### config.mk
export PLATFORM = ihp-sg13g2
export DESIGN_NAME = key_disp_sched
export DESIGN_NICKNAME = d
export VERILOG_FILES = /design/src/rtl/keypad_pkg.sv /design/src/rtl/bcd_sseg_dec.sv /design/src/rtl/key_disp_sched.sv
export SDC_FILE = /design/constraint.sdc
export NUM_CORES = 1
export LEC_CHECK = 0
export BUFFER_PORTS_ARGS = -buffer_cell sg13g2_buf_2
export CAP_MARGIN = 5
export CORE_ASPECT_RATIO = 1.4
export CORE_UTILIZATION = 30
export DETAILED_ROUTE_END_ITERATION = 12
export HOLD_SLACK_MARGIN = 0.05
export PLACE_DENSITY = 0.5
export SYNTH_ARGS = -nofsm -noshare
export SYNTH_HDL_FRONTEND = slang
export SYNTH_SLANG_ARGS = --single-unit
### constraint.sdc
create_clock -name clk -period 3.8 [get_ports clk]
set_input_delay 0.38 -clock clk [delete_from_list [all_inputs] [get_ports clk]]
set_output_delay 0.38 -clock clk [all_outputs]
set_load 0.05 [all_outputs]
### src/rtl/keypad_pkg.sv
// Shared key codes, segment constants and slot-state type for the keypad entry/display slice.
// Combinational constants only: no latency, no flow control.
package keypad_pkg;
  localparam logic [3:0] KEY_STAR  = 4'd10;
  localparam logic [3:0] KEY_POUND = 4'd11;
  localparam logic [7:0] SEG_BLANK = 8'hFF;
  localparam logic [7:0] SEG_ZERO  = 8'hC0;
  localparam logic [2:0] MAX_DIG   = 3'd4;

  typedef enum logic {BLANK, ON} slot_st_t;
endpackage

### src/rtl/bcd_sseg_dec.sv
// BCD to active-low 7-segment {g,f,e,d,c,b,a}; codes 10-15 decode to blank.
// Purely combinational: zero latency, no backpressure.
module bcd_sseg_dec (
  input  logic [3:0] bcd,
  output logic [6:0] sseg
);
  always_comb begin
    sseg = 7'h7F;
    case (bcd)
      4'd0: sseg = 7'h40;
      4'd1: sseg = 7'h79;
      4'd2: sseg = 7'h24;
      4'd3: sseg = 7'h30;
      4'd4: sseg = 7'h19;
      4'd5: sseg = 7'h12;
      4'd6: sseg = 7'h02;
      4'd7: sseg = 7'h78;
      4'd8: sseg = 7'h00;
      4'd9: sseg = 7'h10;
      default: sseg = 7'h7F;
    endcase
  end
endmodule

### src/rtl/key_disp_sched.sv
// Keypad digit entry buffer plus 4-digit multiplexed 7-seg scan; seg/an one cycle behind state.
// No backpressure: every strobe is acted on the cycle it arrives, scan never stalls.
module key_disp_sched
  import keypad_pkg::*;
#(
  parameter int REFRESH_DIV = 50000,
  parameter int BLANK_CYC   = 16
) (
  input  logic        clk,
  input  logic        RST,
  input  logic [3:0]  KEY_VAL,
  input  logic        KEY_STB,
  input  logic        CLR,
  output logic [7:0]  seg,
  output logic [3:0]  an,
  output logic [15:0] DIGITS,
  output logic [2:0]  DIG_CNT,
  output logic        OVF
);
  localparam int PW = $clog2(REFRESH_DIV);

  logic [PW-1:0] presc;
  logic [1:0]    slot;
  slot_st_t      st;
  logic [3:0]    nib;
  logic [6:0]    sseg;
  logic          show;

  assign nib  = DIGITS[{slot, 2'b00} +: 4];
  assign show = ({1'b0, slot} < DIG_CNT);

  bcd_sseg_dec u_dec (
    .bcd  (nib),
    .sseg (sseg)
  );

  // CLR outranks any strobe in the same cycle, including a would-be overflow.
  always_ff @(posedge clk or posedge RST) begin
    if (RST) begin
      DIGITS  <= 16'h0000;
      DIG_CNT <= 3'd0;
      OVF     <= 1'b0;
    end else begin
      OVF <= 1'b0;
      if (CLR) begin
        DIGITS  <= 16'h0000;
        DIG_CNT <= 3'd0;
      end else if (KEY_STB) begin
        if (KEY_VAL <= 4'd9) begin
          if (DIG_CNT < MAX_DIG) begin
            DIGITS  <= {DIGITS[11:0], KEY_VAL};
            DIG_CNT <= DIG_CNT + 3'd1;
          end else begin
            OVF <= 1'b1;
          end
        end else if (KEY_VAL == KEY_STAR) begin
          if (DIG_CNT != 3'd0) begin
            DIGITS  <= {4'h0, DIGITS[15:4]};
            DIG_CNT <= DIG_CNT - 3'd1;
          end
        end else if (KEY_VAL == KEY_POUND) begin
          DIGITS  <= 16'h0000;
          DIG_CNT <= 3'd0;
        end
      end
    end
  end

  // st tracks the phase of the current prescaler value; outputs follow it one cycle later.
  always_ff @(posedge clk or posedge RST) begin
    if (RST) begin
      presc <= '0;
      slot  <= 2'd0;
      st    <= BLANK;
      an    <= 4'hF;
      seg   <= SEG_BLANK;
    end else begin
      if (presc == PW'(REFRESH_DIV - 1)) begin
        presc <= '0;
        slot  <= slot + 2'd1;
        st    <= BLANK;
      end else begin
        presc <= presc + PW'(1);
        if (presc == PW'(BLANK_CYC - 1))
          st <= ON;
      end

      if (st == BLANK) begin
        an  <= 4'hF;
        seg <= SEG_BLANK;
      end else begin
        an <= ~(4'b0001 << slot);
        if (show)
          seg <= {1'b1, sseg};
        else if (DIG_CNT == 3'd0 && slot == 2'd0)
          seg <= SEG_ZERO;
        else
          seg <= SEG_BLANK;
      end
    end
  end
endmodule

==> results of run 1 <==
==> cell usage in the layout, fill, tap and decap left out, drive strengths merged, types with 3 or more instances in the layout <==
cell type,n
a21o,3
nor2,17
nor3,8
a21oi,18
and2,5
xor2,8
nand3,10
mux2,13
nor4,3
xnor2,9
inv,39
nand2,25
nand4,13
buf,63
nand2b,3
dfrbpq,50
mux4,4
o21ai,26
==> layout make-up <==
| class | instances | area, sq um | share of cell area |
|---|---|---|---|
| Inverter | 33 | 180 | 0.0341 |
| Clock inverter | 6 | 32.7 | 0.00619 |
| Clock buffer | 9 | 212 | 0.0402 |
| Timing Repair Buffer | 54 | 461 | 0.0874 |
| Multi-Input combinational cell | 175 | 1930 | 0.366 |
| Sequential cell | 50 | 2450 | 0.464 |
| Tie cell | 1 | 7.26 | 0.00138 |
==> how the worst max path moves through the flow <==
stage                     cells past startpoint        end        from
after floorplan                               1  DIGITS[0]         RST
after global routing                          7  DIGITS[9]  DIG_CNT[1]
after detailed placement                      8  DIGITS[0]  KEY_VAL[1]
after CTS                                     7  DIGITS[0]  DIG_CNT[2]
final                                         7  DIGITS[0]  DIG_CNT[2]
after global placement                        6     seg[2]         RST
==> critical path, stage by stage (launching register included) <==
cell,delay (ns)
dfrbpq_1,0.23
nor3_1,0.25
nand4_1,0.22
a21oi_2,0.12
nor2_2,0.10
buf_1,0.13
buf_1,0.18
mux2_1,0.17
==> metrics by stage <==
stage | power [mW] | hold slack (ns)
after global placement | 0.918 | 0.284
final | 1.21 | 0.291
after global routing | 1.26 | 0.308
after floorplan | 0.872 | 0.269
after detailed placement | 0.919 | 0.285
after CTS | 1.23 | 0.294
==> registers in the layout, summed over array words and instances, names as in the netlist <==
register  cells
seg           7
DIGITS       16
slot          2
presc        16
st            1
an            4
OVF           1
DIG_CNT       3
==> synth_stat cells <==
master / n / share of area
mux4_1: 4 / 0.033
inv_1: 33 / 0.039
tiehi: 1 / 0.0016
nand4_1: 13 / 0.030
buf_2: 4 / 0.0078
and3_1: 2 / 0.0055
nor4_2: 1 / 0.0047
or4_1: 2 / 0.0062
nor2b_1: 2 / 0.0039
nor2_2: 1 / 0.0023
nor3_2: 1 / 0.0035
dfrbpq_1: 50 / 0.53
nand3_1: 10 / 0.020
buf_1: 2 / 0.0031
and2_1: 5 / 0.0098
buf_4: 2 / 0.0062
or2_1: 2 / 0.0039
nor4_1: 2 / 0.0047
xor2_1: 8 / 0.025
a22oi_1: 1 / 0.0023
nand3b_1: 1 / 0.0027
nor3_1: 7 / 0.014
nor2_1: 16 / 0.025
a21o_1: 3 / 0.0082
xnor2_1: 9 / 0.028
o21ai_1: 26 / 0.051
mux2_1: 13 / 0.051
a21oi_1: 17 / 0.033
nand2_1: 24 / 0.037
nand2b_1: 3 / 0.0059
a21oi_2: 1 / 0.0031
nand2_2: 1 / 0.0023
==> logic make-up after synthesis <==
family                    Yosys count  synth area share
AOI/OAI and AO/OA                  48            0.0976
xor gates and xnor gates           17            0.0531
buffers and inverters              41            0.0558
DFF                                50             0.527
muxes                              17            0.0835
other                               1           0.00156
and+or+nand+nor                    93             0.182
==> layer usage <==
metal | part of all wire | vias to the layer above | global-route usage
Metal1 | - | 1072 | -
Metal2 | 0.55 | 842 | 0.121
Metal4 | 0.013 | 0 | 0
Metal3 | 0.43 | 13 | 0.0680
Metal5 | 0 | - | 0
==> power by group <==
group | switching (mW) | total [mW] | internal [mW]
clock network | 0.126 | 0.306 | 0.179
logic | 0.108 | 0.155 | 0.0467
registers | 0.0106 | 0.754 | 0.743
total | 0.245 | 1.21 | 0.969
==> results.cfg, run 1 <==
[drt]
ant_nets = 0
wl_metal3_microns = 3420
dr.pass1.iters = 4
metal4_length_microns = 104
routed_wl_microns = 7910
drt-wirelength-per-cell_microns = 24.1
drt-metal2-wl_microns = 4390
drc = 0
via_per_inst = 5.88
drt_first_iter_violations = 93
dr_total_vias = 1927

[synth]
ys_seq_elements = 50
synth_area_per_cell_sq_um = 17.4
yosysUniqueCellTypes = 32
synthCells = 267
ys_warn_count = 1
seq_area_frac_synth = 0.527
synth_fp_nets = 275
syn-cell-area_sq_mm = 0.00465

[place]
dp_hpwl_microns = 6300
place_congestion = 0.509
dp_slack_ns = 2.10
numPortBuffers = 38
dpl_cell_area_sq_mm = 0.00503
dpl.cell_count = 313

[floorplanning]
die_h_microns = 182
start_util = 0.309
num_rows = 38
ios = 40
core_sq_mm = 0.0150
die_w_microns = 140
dieArea_sq_mm = 0.0256
tap_cells = 0

[critical_path]
cp_max_fo = 8
end_kind = flip-flop
start_kind = flip-flop
worstReg2RegStart = DIG_CNT[2]
reg2reg_depth = 7
worstPathArrival_ns = 1.58
critPathKind = reg -> reg
r2r_end = DIGITS[0]
r2r_slack_ns = 2.28
crit_required_ns = 3.86

[clock_tree]
cts_root_buffer = buf_8
cts.path.max_buffers = 2
numCtsBuffers = 9
ctsResizeCount = 0
h-tree-depth = 3
cts_setup_buffers = 0
clk_pin_slew_worst_paths_ns = 0.03
holdBufCountCts = 0
clk_latency_ns = 0.17
cts_sinks = 50
cts_tree = built

[worst_hold_path]
hold_path_end = presc[2]
hp-class = reg -> reg
hold_start = presc[2]
hold-path-cell-count = 1

[timing]
maxSlewHeadroom = 0.832
setup_tns_ns = 0
worstMarginPinSlew_ns = 0.422
min_period_ns = 1.52
clock_skew_ns = 0.00219
setup_viol_count_final = 0
grt_setup_unrepaired = no
hold_viol = 0
fin_ws_ns = 2.28
fin_crit_sh = 0.401
max_freq_ghz = 0.657
finalMaxSlewViolations = 0
drv_fanout = 0

[cells_and_area]
final_core_util = 0.351
antenna_cells = 0
nNetsFinal = 332
stdcell_count = 328
design_area_sq_mm = 0.00527
layout-drive-gt1-share = 0.159
num-fill-cells = 1009
syn2layout_area_growth_pct = 13.5

[grt]
grt_pass1_vias = 2056
grt_max_degree = 9
grt_pass1_wl_microns = 13100
antenna_found_initial = 0
overflow = 0
grt_usage = 0.0458

[pwr]
powerDensity_mw_per_mm2 = 230
p_leak_nw = 623
ir_drop_mv = 1.96

[flow_run]
maxCapViolCount = 0

[outcome]
status = complete, no violations
(Power assumes the default switching activity.)
==> inputs of run 2 (changes only) <==
--- a/config.mk
+++ b/config.mk
@@ -11,7 +11,7 @@
 export CORE_UTILIZATION = 30
 export DETAILED_ROUTE_END_ITERATION = 12
 export HOLD_SLACK_MARGIN = 0.05
-export PLACE_DENSITY = 0.5
+export PLACE_DENSITY = 0.51
 export SYNTH_ARGS = -nofsm -noshare
 export SYNTH_HDL_FRONTEND = slang
 export SYNTH_SLANG_ARGS = --single-unit
==> constraint.sdc (replaced) <==
create_clock -name clk -period 1.25 [get_ports clk]
set_input_delay 0.125 -clock clk [delete_from_list [all_inputs] [get_ports clk]]
set_output_delay 0.125 -clock clk [all_outputs]
set_load 0.05 [all_outputs]
==> run 2 against run 1 <==
Via count increased by 5.4%; register-to-register slack lost 2.2 ns; worst hold slack worse by 0.15 ns; sequential cell count is the same; clock power increased to 3.1 times the previous value; combinational power increased to 3.2 times the previous value; critical endpoint is now seg[3]; largest cell class unchanged.
==> results.cfg, run 2 (synthesis gave the netlist of run 1 again) <==
[drt]
wl_metal3_microns = 3510
drc = 0
top_layer = Metal4
dr.pass1.iters = 4
drt_first_iter_violations = 94
via_per_inst = 5.82
metal4_length_microns = 175
drt-metal2-wl_microns = 4480
routed_wl_microns = 8160
ant_nets = 0
drt-wirelength-per-cell_microns = 23.4
dr_total_vias = 2031

[clock_tree]
h-tree-depth = 3
numCtsBuffers = 9
holdBufCountCts = 0
clk_pin_slew_worst_paths_ns = 0.03
cts_sinks = 50
cts_tree = built
cts_root_buffer = buf_8
clk_latency_ns = 0.17
cts.path.max_buffers = 2

[grt]
grt_pass1_vias = 2118
overflow = 0
grt_usage = 0.0465
antenna_found_initial = 0
grt_pass1_wl_microns = 13300
grt_max_degree = 9

[timing]
hold_viol = 0
maxSlewHeadroom = 0.903
finalMaxSlewViolations = 0
fin_crit_sh = 0.916
drv_fanout = 0
worst_hold_slack_ns = 0.143
max_freq_ghz = 0.873
clock_skew_ns = 0.00339
worstMarginPinSlew_ns = 0.243
setup_viol_count_final = 0
min_period_ns = 1.15
grt_setup_unrepaired = no

[critical_path]
cp_max_fo = 7
end_kind = flip-flop
cp_common_cell = nand3_1
path_cells = mux4_1 -> nor2_1 -> nand3_1 -> nand3_1 -> a21oi_1
crit_slowest_cell = mux4_1
crit_family = multiplexers
worstPathArrival_ns = 1.19
critPathKind = reg -> reg
start_kind = flip-flop
max_stage_delay_ns = 0.34
path_buf_inv = 0
crit_required_ns = 1.30

[pwr]
p_int_mw = 2.97
swShare = 0.204
ir_drop_mv = 7.58
power_switching_mw = 0.762
powerDensity_mw_per_mm2 = 682
power_frac_clock = 0.253
combinationalPowerShare = 0.134
p_leak_nw = 619
pwr-share-seq = 0.612

[cells_and_area]
antenna_cells = 0
final_common_cell = dfrbpq_1
syn2layout_area_growth_pct = 17.8
stdcell_count = 349
nNetsFinal = 352
layout-drive-gt1-share = 0.175
num-fill-cells = 987
largestRegisters = DIGITS x16, presc x16, seg x7
layout_common_cells = dfrbpq_1, buf_2, inv_1, buf_1, o21ai_1

[floorplanning]
tap_cells = 0
num_rows = 38
dieArea_sq_mm = 0.0256
ios = 40
start_util = 0.309
die_w_microns = 140
die_h_microns = 182
core_sq_mm = 0.0150

[place]
place_congestion = 0.524
dpl.cell_count = 329
numPortBuffers = 38
dp_hpwl_microns = 6480

[flow_run]
maxCapViolCount = 0

[outcome]
status = complete, no violations

[worst_hold_path]
hp-class = in -> reg
## run 2: power by group through the flow
stage	combinational, mW	sequential [mW]	clock (mW)
floorplan	0.302	2.35	0
global placement	0.504	2.31	0
detailed placement	0.506	2.31	0
CTS	0.509	2.29	0.980
global route	0.552	2.29	1.04
finish	0.502	2.29	0.947
## run 2: stage by stage
stage | area, sq um | total power, mW | setup TNS (ns) | util | worst slack (ns)
floorplan | 4650 | 2.65 | 0 | - | 0.00751
global placement | 5180 | 2.81 | 0 | 0.345 | 0.00556
finish | 5470 | 3.74 | 0 | 0.364 | 0.104
detailed placement | 5180 | 2.81 | -0.00620 | 0.345 | -0.00620
global route | 5470 | 3.88 | 0 | 0.364 | 0.00421
CTS | 5450 | 3.78 | 0 | 0.363 | 0.0174
## run 2: worst paths after layout
path                            startpoint   endpoint  slack, ns  depth (start not counted)
worst min register to register   presc[12]  presc[12]       0.29                          1
max in group asynchronous              RST     seg[1]       0.63                          5
worst max register to register     slot[1]     seg[3]       0.10                          5
worst max-delay path               slot[1]     seg[3]       0.10                          5
worst min-delay path               KEY_STB        OVF       0.14                          3
min in group asynchronous              RST   presc[0]       0.21                          2
## run 2: cell type report
class / instances / area, sq um / share of cell area
Timing Repair Buffer: 74 / 642 / 0.117
Tie cell: 1 / 7.26 / 0.00133
Clock inverter: 6 / 32.7 / 0.00597
Sequential cell: 50 / 2450 / 0.448
Clock buffer: 10 / 220 / 0.0401
Multi-Input combinational cell: 175 / 1940 / 0.354
Inverter: 33 / 180 / 0.0328
## run 2: worst min-delay path: cells and delay by family
kind          cells  cell delay [ns]
buf+inv           2             0.11
simple gates      1             0.04
## run 2: per-layer routing
| metal | vias to the layer above | track usage |
|---|---|---|
| Metal5 | - | 0 |
| Metal4 | 0 | 0 |
| Metal3 | 35 | 0.0701 |
| Metal2 | 886 | 0.122 |
| Metal1 | 1110 | - |
## run 2: timing repair
action	in CTS	in global routing
pin swaps	0	1
setup endpoints to repair	4	8
setup buffers	1	3
resized for setup	1	1
==> inputs of run 3 (changes only) <==
--- a/config.mk
+++ b/config.mk
@@ -5,13 +5,14 @@
 export SDC_FILE = /design/constraint.sdc
 export NUM_CORES = 1
 export LEC_CHECK = 0
+export ABC_AREA = 1
 export BUFFER_PORTS_ARGS = -buffer_cell sg13g2_buf_2
 export CAP_MARGIN = 5
 export CORE_ASPECT_RATIO = 1.4
 export CORE_UTILIZATION = 30
 export DETAILED_ROUTE_END_ITERATION = 12
 export HOLD_SLACK_MARGIN = 0.05
-export PLACE_DENSITY = 0.51
+export PLACE_DENSITY = 0.52
 export SYNTH_ARGS = -nofsm -noshare
 export SYNTH_HDL_FRONTEND = slang
 export SYNTH_SLANG_ARGS = --single-unit
==> run 3 against run 2 <==
Clock power decreased by 0.6%; critical path depth grew 3; largest cell class unchanged; non-clock buffer count is 10 higher; critical endpoint is now presc[15]; combinational power rose by 9.2%; critical path type unchanged; via count is 5.7% higher; sequential power is essentially flat; largest power group unchanged; routed wire length grew 3.2%; cell area decreased by 0.60%; first-iteration DRC count down 9.6%; die area down 3.2%; core utilization grew 1.5 points; highest routed layer unchanged; sequential cell count unchanged.
==> results.cfg, run 3 <==
[outcome]
status = complete, no violations

[synth]
synth_fp_nets = 297
synth_comb_area_leader = simple AND/OR/NAND/NOR gates
yosys.area_share.simple = 0.211
syn-cell-area_sq_mm = 0.00446
ys_warn_count = 1
synth_most_common_cell = dfrbpq_1
muxShareOfSynthArea = 0
synth_area_per_cell_sq_um = 15.4
seq_area_frac_synth = 0.550
synthFlopType = dfrbpq_1
yosysUniqueCellTypes = 24
synth_xor_area_frac = 0.0293
yosysTopAreaCell = dfrbpq_1
synth-compound-area-share = 0.137
ys_seq_elements = 50
synthCells = 289
yosys-top-cells-area = dfrbpq_1, nand2_1, o21ai_1
synth_commonest_cells = dfrbpq_1, inv_1, nand2_1
synth_top_area_frac = 0.550

[place]
dp_hpwl_microns = 6580
place_congestion = 0.481
dpl_cell_area_sq_mm = 0.00511
numPortBuffers = 38
dp_slack_ns = 0.0187

[worst_hold_path]
hold-path-cell-count = 2
hp-class = in -> reg

[critical_path]
r2r_end = presc[15]
crit_slowest_cell = dfrbpq_2
cp_max_fo = 3
crit_family = simple AND/OR/NAND/NOR gates
crit_required_ns = 1.31
max_stage_delay_ns = 0.19
reg2reg_depth = 8
path_depth = 8
path_buf_inv = 0
endpoint = presc[15]
critPathKind = reg -> reg
worstPathArrival_ns = 1.21
worstReg2RegStart = presc[2]
crit_path_start = presc[2]
path_cells = nand3_1 -> nor3_2 -> nand4_1 -> nor3_2 -> nand4_1 -> nor3_1 -> nor2_1 -> nor2_1
r2r_slack_ns = 0.1
start_kind = flip-flop
end_kind = flip-flop

[cells_and_area]
largestRegisters = DIGITS x16, presc x16, seg x7
nNetsFinal = 386
antenna_cells = 0
num-fill-cells = 948
final_core_util = 0.379
multiInputGateArea_sq_mm = 0.00172
layout_common_cells = inv_1, dfrbpq_1, buf_2, buf_1, nand2_1
final_common_cell = inv_1
syn2layout_area_growth_pct = 22.1
regArea_sq_mm = 0.00246
design_area_sq_mm = 0.00544
layout-drive-gt1-share = 0.207

[timing]
setup_viol_count_final = 0
setup_tns_ns = 0
max_freq_ghz = 0.869
worstMarginPinSlew_ns = 0.221
drv_fanout = 0
finalMaxSlewViolations = 0
fin_crit_sh = 0.920
hold_viol = 0
maxSlewHeadroom = 0.912
min_period_ns = 1.15
grt_setup_unrepaired = yes
clock_skew_ns = 0.00301
fin_ws_ns = 0.0995

[floorplanning]
tap_cells = 0
dieArea_sq_mm = 0.0247
die_w_microns = 138
core_sq_mm = 0.0144
start_util = 0.310
ios = 40
num_rows = 37
die_h_microns = 179

[pwr]
powerDensity_mw_per_mm2 = 699
total_power_mw = 3.80
ir_drop_mv = 6.75
p_leak_nw = 577

[drt]
via_per_inst = 5.62
routed_wl_microns = 8420
drt-wirelength-per-cell_microns = 22.1
drt-metal2-wl_microns = 4760
metal4_length_microns = 113
dr_total_vias = 2147
drc = 0
drt_first_iter_violations = 85
dr.pass1.iters = 4
ant_nets = 0
wl_metal3_microns = 3550

[clock_tree]
holdBufCountCts = 0
cts_tree = built
h-tree-depth = 3
numCtsBuffers = 9
cts_sinks = 50
clk_latency_ns = 0.18
cts_root_buffer = buf_8
clk_pin_slew_worst_paths_ns = 0.03
cts.path.max_buffers = 2

[grt]
overflow = 0
grt_max_degree = 9
grt_pass1_wl_microns = 13500
grt_pass1_vias = 2197
grt_usage = 0.0488
antenna_found_initial = 0

[flow_run]
maxCapViolCount = 0
## run 3: changes by cell type after synthesis, sizes merged, moves of 3 or more
cell	before	now
nor2	17	25
inv	33	50
nor3	8	16
nand2	25	41
xor2	8	3
nand4	13	5
and2	5	2
mux4	4	0
xnor2	9	6
mux2	13	0
o21ai	26	30
a22oi	1	13
## run 3: area by class of cell
class,count,share of cell area
clock buffer,9,0.0390
inverter,50,0.0507
clock inverter,6,0.00600
timing repair buffer,84,0.135
multi-input combinational,182,0.316
tie,1,0.00133
sequential,50,0.452
## run 3: how the worst min path moves through the flow
stage              from  endpoint  slack [ns]
2_1_floorplan   KEY_STB       OVF        0.21
3_3_place_gp   presc[2]  presc[2]        0.28
3_5_place_dp   presc[3]  presc[3]        0.29
4_1_cts         KEY_STB       OVF        0.10
5_1_grt         KEY_STB       OVF        0.09
6_report        KEY_STB       OVF        0.11
## run 3: logic make-up (layout without fill, tap and decap cells)
logic type | after synthesis | count (layout)
xor gates and xnor gates | 9 | 9
other | 1 | 1
DFF | 50 | 50
and+or+nand+nor | 109 | 109
AOI/OAI and AO/OA | 64 | 64
buffers and inverters | 56 | 149
## run 3: where the power goes
group | internal, mW | switching, mW | total (mW)
Clock | 0.544 | 0.396 | 0.941
Sequential | 2.28 | 0.0295 | 2.31
Combinational | 0.161 | 0.387 | 0.548
Total | 2.99 | 0.812 | 3.80
## run 3: layer usage
metal   share of wire  global-route usage
Metal5              0                   0
Metal4          0.013                   0
Metal3           0.42              0.0708
Metal2           0.56               0.133
## run 3: through the flow
stage,instances,hold slack (ns)
2_1_floorplan,289,0.215
3_3_place_gp,362,0.282
3_5_place_dp,362,0.288
4_1_cts,377,0.102
5_1_grt,382,0.0948
6_report,382,0.109
## run 3: timing repair
| action | in CTS | in global routing |
|---|---|---|
| endpoints found under the setup margin | 0 | 24 |
| setup buffers | 0 | 5 |
| gates resized for setup | 0 | 16 |
